### config.mk
export PLATFORM = ihp-sg13g2
export DESIGN_NAME = div_8by4_seq
export DESIGN_NICKNAME = d
export VERILOG_FILES = /design/src/rtl/arith_pkg.sv /design/src/rtl/div_step.sv /design/src/rtl/div_8by4_seq.sv
export SDC_FILE = /design/constraint.sdc
export NUM_CORES = 1
export LEC_CHECK = 0
export ABC_CLOCK_PERIOD_IN_PS = 2100
export BUFFER_PORTS_ARGS = -buffer_cell sg13g2_buf_4
export CORE_MARGIN = 30
export CORE_UTILIZATION = 40
export DETAILED_ROUTE_END_ITERATION = 16
export PLACE_DENSITY = 0.7
export SLEW_MARGIN = 5
export SYNTH_ARGS = -nofsm -noshare
export SYNTH_HDL_FRONTEND = slang
export SYNTH_SLANG_ARGS = --single-unit
export TNS_END_PERCENT = 5
### constraint.sdc
create_clock -name clk -period 2.1 [get_ports clk]
set_clock_uncertainty 0.2 [all_clocks]
set_input_delay 0.42 -clock clk [delete_from_list [all_inputs] [get_ports clk]]
set_output_delay 0.42 -clock clk [all_outputs]
set_load 0.03 [all_outputs]
### src/rtl/arith_pkg.sv
// Shared constants for the arithmetic datapath blocks
// (multiplier / divider widths and divider FSM encoding).
package arith_pkg;

   localparam int ARITH_DW = 8;
   localparam int ARITH_VW = 4;

   localparam logic [1:0] S_IDLE = 2'd0;
   localparam logic [1:0] S_CALC = 2'd1;
   localparam logic [1:0] S_DONE = 2'd2;

endpackage

### src/rtl/div_step.sv
// One restoring-division step: shift in a dividend bit,
// trial-subtract the divisor, restore on borrow.
module div_step #(
   parameter int VW = 4
) (
   input  logic [VW:0]   pr,
   input  logic          dbit,
   input  logic [VW-1:0] divisor,
   output logic [VW:0]   pr_nx,
   output logic          qbit
);

   logic [VW+1:0] t;
   logic [VW+1:0] d;
   logic [VW+1:0] diff;

   // pr < divisor always holds, so the top bit of t stays 0
   always_comb begin
      t     = {pr, dbit};
      d     = {2'b00, divisor};
      diff  = t - d;
      qbit  = (t >= d);
      pr_nx = qbit ? diff[VW:0] : t[VW:0];
   end

endmodule

### src/rtl/div_8by4_seq.sv
// Sequential restoring divider, one quotient bit per clock,
// with a bypass for divide-by-zero and dividend < divisor.
module div_8by4_seq
   import arith_pkg::*;
#(
   parameter int DW = ARITH_DW,
   parameter int VW = ARITH_VW
) (
   input  logic          clk,
   input  logic          rst,
   input  logic          in_valid,
   output logic          in_ready,
   input  logic [DW-1:0] dividend,
   input  logic [VW-1:0] divisor,
   output logic          out_valid,
   input  logic          out_ready,
   output logic [DW-1:0] quo,
   output logic [VW-1:0] rem,
   output logic          div_zero
);

   localparam int CW = (DW > 1) ? $clog2(DW) : 1;

   logic [1:0]    state;
   logic [CW-1:0] cnt;
   logic [DW-1:0] dvd;
   logic [VW-1:0] dvs;
   logic [VW:0]   pr;
   logic [DW-1:0] q;
   logic [VW:0]   pr_nx;
   logic          qbit;

   div_step #(.VW(VW)) u_step (
      .pr      (pr),
      .dbit    (dvd[cnt]),
      .divisor (dvs),
      .pr_nx   (pr_nx),
      .qbit    (qbit)
   );

   assign in_ready  = (state == S_IDLE);
   assign out_valid = (state == S_DONE);

   // FSM, iteration counter, operand and result registers
   always_ff @(posedge clk) begin
      if (rst) begin
         state    <= S_IDLE;
         cnt      <= '0;
         dvd      <= '0;
         dvs      <= '0;
         pr       <= '0;
         q        <= '0;
         quo      <= '0;
         rem      <= '0;
         div_zero <= 1'b0;
      end else begin
         unique case (state)
            S_IDLE: begin
               if (in_valid) begin
                  dvd <= dividend;
                  dvs <= divisor;
                  pr  <= '0;
                  q   <= '0;
                  cnt <= CW'(DW - 1);
                  if (divisor == '0) begin
                     quo      <= '1;
                     rem      <= '0;
                     div_zero <= 1'b1;
                     state    <= S_DONE;
                  end else if (dividend < DW'(divisor)) begin
                     quo      <= '0;
                     rem      <= dividend[VW-1:0];
                     div_zero <= 1'b0;
                     state    <= S_DONE;
                  end else begin
                     state <= S_CALC;
                  end
               end
            end
            S_CALC: begin
               pr <= pr_nx;
               q  <= {q[DW-2:0], qbit};
               if (cnt == '0) begin
                  quo      <= {q[DW-2:0], qbit};
                  rem      <= pr_nx[VW-1:0];
                  div_zero <= 1'b0;
                  state    <= S_DONE;
               end else begin
                  cnt <= cnt - 1'b1;
               end
            end
            S_DONE: begin
               if (out_ready) state <= S_IDLE;
            end
            default: state <= S_IDLE;
         endcase
      end
   end

endmodule

### Word level (Yosys, flattened, before mapping)

Index checks and enable logic that the tools add are counted.
Widths: inputs -> output; s select.

| word-level totals | value |
|---|---|
| bits in registers | 42 |
| output and inout port bits | 15 |
| latch bits | 0 |
| bits in read-only memories | 0 |
| logic and storage cells | 61 |
| input port bits | 16 |
| memories | 0 |
| RAM bits | 0 |

| cells by class | value |
|---|---|
| shift operators | 0 |
| order comparisons | 3 |
| equal/unequal tests | 7 |
| div/mod/pow operators | 0 |
| bitwise logic cells | 0 |
| add/subtract/negate cells | 2 |
| reductions and logical operators | 9 |
| multiplexer cells | 31 |
| $mul | 0 |

Operator list:

| cell | count |
|---|---|
| $mux 8 | 4 |
| $mux 4 | 4 |
| $pmux 8 s2 | 1 |
| $pmux 7 s2 | 1 |
| $mux 2 | 5 |
| $mux 5 | 2 |
| $pmux 5 s2 | 1 |
| $lt 8x4->1 | 1 |
| $pmux 4 s2 | 1 |
| $mux 7 | 1 |
| $ge 6x4->1 | 1 |
| $mux 3 | 2 |
| $ne 2x2->1 const B | 3 |
| $pmux 2 s3 | 1 |
| $pmux 3 s2 | 1 |
| $reduce_and 3->1 | 2 |
| $mux 1 | 5 |
| $sub 5x4->5 | 1 |
| $logic_not 4->1 | 1 |
| $lt 3x4->1 const B | 1 |
| $reduce_and 2->1 | 2 |
| $reduce_and 4->1 | 1 |
| $bmux 1 s3 | 1 |
| $logic_not 3->1 | 1 |
| other kinds (8) | 8 |

### Longest topological paths before layout

Gate-level depths: netlist of run 1.

| depth | value |
|---|---|
| depth after elaboration | 6 |
| gate-level depth with buffers | 9 |
| mapped depth without buffers | 7 |

### Cells and area by module

Synthesis of run 1 repeated with hierarchy kept, for this count alone.

| second synthesis, totals | value |
|---|---|
| cells, all modules | 267 |
| area, all modules | 4314.0 um2 |

By module, submodules not included:

| module | instances | cells an instance | seq. area each (um2) | area an instance (um2) |
|---|---|---|---|---|
| div_8by4_seq | 1 | 222 | 2057.5 | 3842.3 |
| div_step | 1 | 45 | 0.0 | 471.7 |

### Least setup slack after synthesis of run 1

Ideal clock, no wire load.

| path | value |
|---|---|
| path type | input to register |
| start | input port dividend[7] |
| end | register quo[0] |
| stages on the path | 9 |
| arrival time | 1.360 ns |
| path slack | 0.416 ns |
| setup time | 0.124 ns |
| path buffers | 2 |
| required time | 1.776 ns |
| path through | nor4_1 -> o21ai_1 -> nor3_1 -> a221oi_1 -> buf_2 -> or2_2 -> buf_4 -> a221oi_1 -> nor2_1 |

| on the way | value |
|---|---|
| longest elaborated chain between the ends | 3 |

RTL lines:

| item | line | text |
|---|---|---|
| start: declaration | div_8by4_seq.sv:13 | `input logic [DW-1:0] dividend,` |
| $lt 8x4->1 | div_8by4_seq.sv:70 | `end else if (dividend < DW'(divisor)) begin` |
| $ne 3x1->1 (no line) | -- |  |
| $reduce_and 4->1 (no line) | -- |  |
| end signal: assignment | div_8by4_seq.sv:84 | `quo <= {q[DW-2:0], qbit};` |
| end: declaration | div_8by4_seq.sv:17 | `output logic [DW-1:0] quo,` |

No other way between the ends.
A chain may end at the register's enable or synchronous reset.

### Worst setup path in the final report of run 1

| path | value |
|---|---|
| start | register cnt[2] |
| end | register quo[0] |

| on the way | value |
|---|---|
| longest elaborated chain between the ends | 5 |
| elaborated cells on any way between the ends | 8 |
| classes of those cells | order compare: 1; eq/ne: 1; mux: 4; reduce/logical: 2 |

RTL lines:

| item | line | text |
|---|---|---|
| start: declaration | div_8by4_seq.sv:25 | `logic [CW-1:0] cnt;` |
| start signal: assignment | div_8by4_seq.sv:64 | `cnt <= CW'(DW - 1);` |
| start signal: assignment | div_8by4_seq.sv:89 | `cnt <= cnt - 1'b1;` |
| $bmux 1 s3 | div_8by4_seq.sv:35 | `.dbit (dvd[cnt]),` |
| $mux 1 (not written as such) | div_8by4_seq.sv:35 |  |
| $ge 6x4->1 | div_step.sv:22 | `qbit = (t >= d);` |
| $mux 8 | div_8by4_seq.sv:83 | `if (cnt == '0) begin` |
| $pmux 8 s2 | div_8by4_seq.sv:57 | `unique case (state)` |

Parallel ways exist; a longest one is shown, timed or not. The select of a mux whose other input is x is not followed.

==> impl_metrics.py, run 1 <==
metrics = {
    "critical_path": {
        "startpoint_type": "flip-flop",
        "cp.arrival_ps": 1760,
        "r2r-start": "cnt[2]$_SDFFE_PP0P_",
        "crit_fanout": 6,
        "cp_slowest_cell": "a221oi_1",
        "rrSetupSlack_ps": 260,
        "end_kind": "flip-flop",
        "path_cells": "mux2_1, a221oi_1, nand4_1, nand4_1, nand2_1, a221oi_1, nor2_1",
        "reg2reg_depth": 7,
        "crit_buf_inv": 0,
        "timing_worst_setup_path_type": "flip-flop to flip-flop",
        "cpLargestDelayFamily": "simple AND/OR/NAND/NOR gates",
        "critical_path_required_ps": 2010,
        "cpPeakStageDelay_ps": 340,
        "r2r_end": "quo[0]$_SDFFE_PP0P_",
    },
    "placement": {
        "numPortBuffers": 30,
        "dp_hpwl_mm": 6.39,
        "gp_congestion": 0.493,
        "dp.cells": 332,
    },
    "final_layout": {
        "instances_no_fill": 347,
        "regArea_mm2": 0.00206,
        "drive_gt1_share_pct": 13.0,
        "fin_nets": 359,
        "area_delta_synth_final_pct": 21.7,
        "num_antenna_cells": 0,
        "multi_input_area_mm2": 0.00185,
        "fillCellCount": 601,
    },
    "job": {
        "cap_violations": 0,
    },
    "timing": {
        "maxSlewViolCount": 0,
        "worst_pin_slew_ps": 358,
        "setup_viol_count_final": 0,
        "timing.fmax_mhz": 542,
        "period_needed_ps": 1840,
        "drv_fanout": 0,
        "min_period_over_period_pct": 87.8,
        "setup-tns-final_ps": 0,
        "relSlewSlack_pct": 85.7,
        "hold_viol": 0,
        "rsz0062_at_grt": "no",
    },
    "routing": {
        "ant_nets": 0,
        "wl_per_cell_um": 22.8,
        "via_per_inst": 5.65,
        "wirelength_mm": 7.92,
        "drc": 0,
        "first_pass_iters": 4,
        "drt-initial-drc-count": 121,
        "num_vias": 1962,
    },
    "min_path": {
        "min_from": "pr[4]$_SDFFE_PP0P_",
        "hold_path_depth": 2,
        "worst_hold_path_type": "flip-flop to flip-flop",
        "holdPathEnd": "pr[4]$_SDFFE_PP0P_",
    },
    "clocking": {
        "clk_latency_ps": 230,
        "cts_buffers": 9,
        "cts_tree": "built",
        "cts_num_sinks": 42,
        "cts_buffer_depth": 2,
        "clk_pin_slew_ps": 50,
        "cts_setup_buffers": 0,
        "postCtsHoldBufs": 0,
        "root_buffer": "buf_4",
        "cts_resized": 0,
        "h-tree-depth": 3,
    },
    "power_and_ir_drop": {
        "p_seq_share_pct": 65.1,
        "combPwrFrac_pct": 15.2,
        "peakVddDrop_v": 0.00690,
        "leakagePower_nw": 325,
        "p_per_area_mw_per_mm2": 360,
        "p_sw_share_pct": 21.1,
        "power.share.clock_pct": 19.8,
        "p_int_mw": 1.42,
        "power_switching_mw": 0.379,
    },
    "synthesis": {
        "synth_top_area_share_pct": 50.2,
        "synth_warnings": 1,
        "synth_xor_area_share_pct": 2.13,
        "yosys.area_share.simple_pct": 22.3,
        "synth.area.top_cells": "dfrbpq_1 50%, nand2_1 7.4%, nor2_1 5.8%",
        "synth_area_mm2": 0.00410,
        "synth_comb_area_leader": "simple AND/OR/NAND/NOR gates",
        "synthMuxAreaShare_pct": 2.30,
        "seq_area_frac_synth_pct": 50.2,
        "synth-seq-cells": 42,
        "synth_flop_cell": "dfrbpq_1",
        "synth_top_cell_by_area": "dfrbpq_1",
        "synth_area_per_cell_um2": 15.8,
        "syn_inst": 259,
        "synthTopCellsByCount": "42 x dfrbpq_1, 42 x nand2_1, 33 x nor2_1",
        "synth_compound_area_share_pct": 18.5,
        "synth_cell_type_count": 33,
    },
    "die": {
        "die-area_mm2": 0.0260,
        "start_util_pct": 41.3,
        "io_pins": 31,
        "die_w_um": 161,
        "tapCellCount": 0,
        "fp.coreArea_mm2": 0.00991,
        "rows": 26,
        "die_h_um": 161,
    },
    "global_routing": {
        "grt_max_degree": 9,
        "overflow": 0,
        "grt_pass1_vias": 2041,
        "antenna_found_initial": 0,
        "grt_pass1_wl_mm": 12.8,
        "grt_use_total_pct": 4.38,
    },
    "status": {
        "status": "finished clean",
    },
}
[worst max path at each step]
| stage | from | endpoint | slack, ps | cells after the start |
|---|---|---|---|---|
| 2_1_floorplan | dividend[7] | quo[0]$_SDFFE_PP0P_ | 420 | 9 |
| 3_3_place_gp | dividend[7] | quo[3]$_SDFFE_PP0P_ | 260 | 9 |
| 3_5_place_dp | dividend[7] | quo[2]$_SDFFE_PP0P_ | 160 | 9 |
| 4_1_cts | cnt[2]$_SDFFE_PP0P_ | rem[3]$_SDFFE_PP0P_ | 250 | 7 |
| 5_1_grt | state[0]$_SDFFE_PP0P_ | quo[2]$_SDFFE_PP0P_ | 110 | 8 |
| 6_report | cnt[2]$_SDFFE_PP0P_ | quo[0]$_SDFFE_PP0P_ | 260 | 7 |
[logic make-up after synthesis]
kind of cell,Yosys count
AOI/OAI and AO/OA,72
xor gates and xnor gates,6
buffers and inverters,23
DFF,42
muxes,4
other,1
and+or+nand+nor,111
[power by group through the flow]
stage,logic [mW],registers (mW),clock network [mW]
final,0.273,1.17,0.355
after global routing,0.300,1.17,0.391
after CTS,0.271,1.17,0.365
after detailed placement,0.271,1.18,0
after global placement,0.266,1.18,0
after floorplan,0.177,1.19,0
[routing by layer]
metal   up-vias  global-route usage [%]  wire length, um
Metal5        -                       0               19
Metal4        2                       0              210
Metal3       36                    6.40             3220
Metal2      859                    11.7             4470
Metal1     1065                       -                -
[state kept, by name, indices dropped and copies added (netlist names)]
name	count
div_zero	1
q	7
rem	4
quo	8
state	2
pr	5
cnt	3
dvs	4
dvd	8
[stage by stage]
| stage | utilization (%) | worst slack [ps] | instance area [um2] | hold WS [ps] | power [mW] |
|---|---|---|---|---|---|
| 6_report | 50.3 | 256 | 4980 | 94.5 | 1.80 |
| 5_1_grt | 50.3 | 108 | 4980 | 114 | 1.86 |
| 4_1_cts | 50.3 | 247 | 4980 | 96.3 | 1.80 |
| 3_5_place_dp | 48.6 | 155 | 4820 | 84.2 | 1.45 |
| 3_3_place_gp | 48.6 | 262 | 4820 | 79.9 | 1.45 |
| 2_1_floorplan | - | 416 | 4390 | 66.0 | 1.36 |
[tightest hold or removal path: stages (launching register included)]
cell	delay (ps)
dfrbpq_1	180
nand2_1	40
nand2_1	40
[layout make-up]
cell class,instances,area share (%)
inverters,9,0.983
clock buffers,9,2.62
tie cells,42,6.12
repair buffers,46,11.1
flip-flops and latches,42,41.3
multi-input cells,193,37.2
clock inverters,6,0.655
[layout by cell type, fill, tap and decap left out, types with 2 or more instances in the layout]
cell / count
nor4_1: 2
or3_1: 4
buf_4: 39
nor2b_1: 5
nand4_1: 3
dfrbpq_1: 42
inv_1: 15
nor3_1: 2
a22oi_1: 11
a21oi_1: 25
mux2_1: 2
and2_1: 4
nand2b_1: 9
nor2_1: 33
tiehi: 42
o21ai_1: 19
xnor2_1: 5
a221oi_1: 12
a21o_1: 4
nand2_1: 42
buf_1: 15
and3_1: 2
No activity file was read; power rests on OpenSTA's default activity.
==> inputs of run 2 (changes only) <==
ABC_AREA = 1   (was unset)
==> run 2 against run 1 <==
Compared with the run above: synthesized cell count increased by 5.4%; combinational power increased by 12%; global-route usage decreased by 0.16 points; critical path depth increased by 8; critical path type unchanged; critical endpoint is now rem[3]$_SDFFE_PP0P_; largest power group unchanged; highest routed layer is now Metal4.
==> impl_metrics.py, run 2 <==
metrics = {
    "clocking": {
        "root_buffer": "buf_4",
        "postCtsHoldBufs": 0,
        "cts_resized": 0,
        "cts_buffer_depth": 2,
        "cts_buffers": 9,
        "clk_latency_ps": 230,
        "clk_pin_slew_ps": 40,
        "cts_tree": "built",
        "cts_num_sinks": 42,
        "cts_setup_buffers": 0,
        "h-tree-depth": 3,
    },
    "power_and_ir_drop": {
        "leakagePower_nw": 321,
        "peakVddDrop_v": 0.00358,
        "power_mw": 1.85,
        "p_per_area_mw_per_mm2": 376,
    },
    "timing": {
        "setup-tns-final_ps": 0,
        "drv_fanout": 0,
        "rsz0062_at_grt": "no",
        "hold_viol": 0,
        "min_period_over_period_pct": 89.2,
        "period_needed_ps": 1870,
        "maxSlewViolCount": 0,
        "worst_pin_slew_ps": 283,
        "setup_viol_count_final": 0,
        "timing.fmax_mhz": 534,
        "relSlewSlack_pct": 88.7,
    },
    "critical_path": {
        "critPathLaunch": "cnt[2]$_SDFFE_PP0P_",
        "path_cells": "nand2_1, nand3_1, nand2_2, nand2_2, nand3_1, nand2_1, nand2_2, nand2_2, nand3_1, nand2_2, nand3_1, buf_1, a21oi_2, o21ai_1, a21oi_1",
        "crit_fanout": 7,
        "cp_slowest_cell": "dfrbpq_1",
        "timing_worst_setup_path_type": "flip-flop to flip-flop",
        "reg2reg_depth": 15,
        "cp.arrival_ps": 1770,
        "r2r-start": "cnt[2]$_SDFFE_PP0P_",
        "cpPeakStageDelay_ps": 300,
        "startpoint_type": "flip-flop",
        "critical_path_required_ps": 2000,
        "crit_path_frequent_cell": "nand2_2",
        "end_kind": "flip-flop",
    },
    "final_layout": {
        "final_cell_mix": "51 x a21oi_1, 44 x inv_1, 44 x nand2_1",
        "num_antenna_cells": 0,
        "area_delta_synth_final_pct": 21.9,
        "final_common_cell": "a21oi_1",
        "drive_gt1_share_pct": 14.8,
        "fin_util_pct": 50.0,
        "fin_nets": 376,
        "largestRegisters": "dvd (8), quo (8), q (7)",
    },
    "die": {
        "tapCellCount": 0,
        "start_util_pct": 41.0,
        "io_pins": 31,
        "die-area_mm2": 0.0257,
        "die_h_um": 160,
        "fp.coreArea_mm2": 0.00981,
        "rows": 26,
        "die_w_um": 160,
    },
    "synthesis": {
        "synth_top_area_share_pct": 51.1,
        "yosysMostFrequentCell": "a21oi_1",
        "synth_cell_type_count": 25,
        "synthTopCellsByCount": "51 x a21oi_1, 44 x nand2_1, 42 x dfrbpq_1",
        "synth_warnings": 1,
        "synth_area_mm2": 0.00402,
        "syn_inst": 273,
        "synth_area_per_cell_um2": 14.7,
        "synth_top_cell_by_area": "dfrbpq_1",
        "seq_area_frac_synth_pct": 51.1,
        "synth-seq-cells": 42,
        "synth.area.top_cells": "dfrbpq_1 51%, a21oi_1 11%, nand2_1 7.9%",
        "synth_flop_cell": "dfrbpq_1",
    },
    "min_path": {
        "worst_hold_path_type": "flip-flop to flip-flop",
        "hold_path_depth": 2,
        "min_from": "dvd[7]$_SDFFE_PP0P_",
    },
    "placement": {
        "gp_congestion": 0.503,
        "dp_hpwl_mm": 6.16,
        "numPortBuffers": 30,
    },
    "routing": {
        "wl_per_cell_um": 20.6,
        "first_pass_iters": 4,
        "ant_nets": 0,
        "num_vias": 1888,
        "drc": 0,
        "via_per_inst": 5.19,
        "drt-initial-drc-count": 47,
        "wirelength_mm": 7.52,
    },
    "global_routing": {
        "grt_pass1_wl_mm": 12.2,
        "antenna_found_initial": 0,
        "grt_max_degree": 9,
        "overflow": 0,
        "grt_use_total_pct": 4.23,
        "grt_pass1_vias": 1994,
    },
    "job": {
        "cap_violations": 0,
    },
    "status": {
        "status": "finished clean",
    },
}
## run 2: cell count changes in the layout (fill, tap and decap cells not counted), moves of 7 or more
cell	before	now
a22oi_1	11	2
inv_1	15	44
a21oi_1	25	51
nand3_1	1	8
nor2_1	33	16
a221oi_1	12	1
nand2_2	1	8
## run 2: power breakdown
part	internal [mW]	total [mW]	switching [mW]
sequential	1.16	1.19	0.0316
clock	0.166	0.349	0.183
combinational	0.114	0.307	0.193
total	1.44	1.85	0.407
## run 2: cell families after synthesis
kind of cell | Yosys count | synth area share, %
other | 1 | 0.180
buffers and inverters | 51 | 9.02
xor gates and xnor gates | 6 | 2.16
DFF | 42 | 51.1
and+or+nand+nor | 93 | 18.8
AOI/OAI and AO/OA | 80 | 18.7
## run 2: path summary, 6_finish.rpt
| check | end | slack (ps) |
|---|---|---|
| worst max register to register | rem[3]$_SDFFE_PP0P_ | 230 |
| worst min-delay path | dvd[7]$_SDFFE_PP0P_ | 100 |
| worst min register to register | dvd[7]$_SDFFE_PP0P_ | 100 |
| worst max-delay path | rem[3]$_SDFFE_PP0P_ | 230 |
## run 2: layout make-up
class                           count  area (um2)
Clock buffer                        9         131
Clock inverter                      6        32.7
Fill cell                         622        4910
Inverter                           39         225
Multi-Input combinational cell    179        1600
Sequential cell                    42        2060
Tie cell                           42         305
Timing Repair Buffer               47         559
## run 2: worst max-delay path, delay by kind of cell (launching register included)
| family | cells | cell delay (ps) |
|---|---|---|
| AOI/OAI and AO/OA | 3 | 260 |
| buffers and inverters | 1 | 180 |
| DFF | 1 | 300 |
| and+or+nand+nor | 11 | 780 |
## run 2: per-stage QoR
step	cells	hold WS [ps]	worst slack [ps]	area (um2)
after global placement	349	90.8	192	4740
after detailed placement	349	95.0	192	4740
after global routing	364	114	37.7	4910
after floorplan	314	68.9	427	4320
after CTS	364	108	227	4910
final	364	102	227	4910
## run 2: routing by layer
metal / vias to the layer above / routed length, um / GRT usage, %
Metal1: 1054 / - / -
Metal2: 812 / 4030 / 10.3
Metal3: 22 / 3360 / 6.94
Metal4: 0 / 127 / 0
Metal5: - / 0 / 0
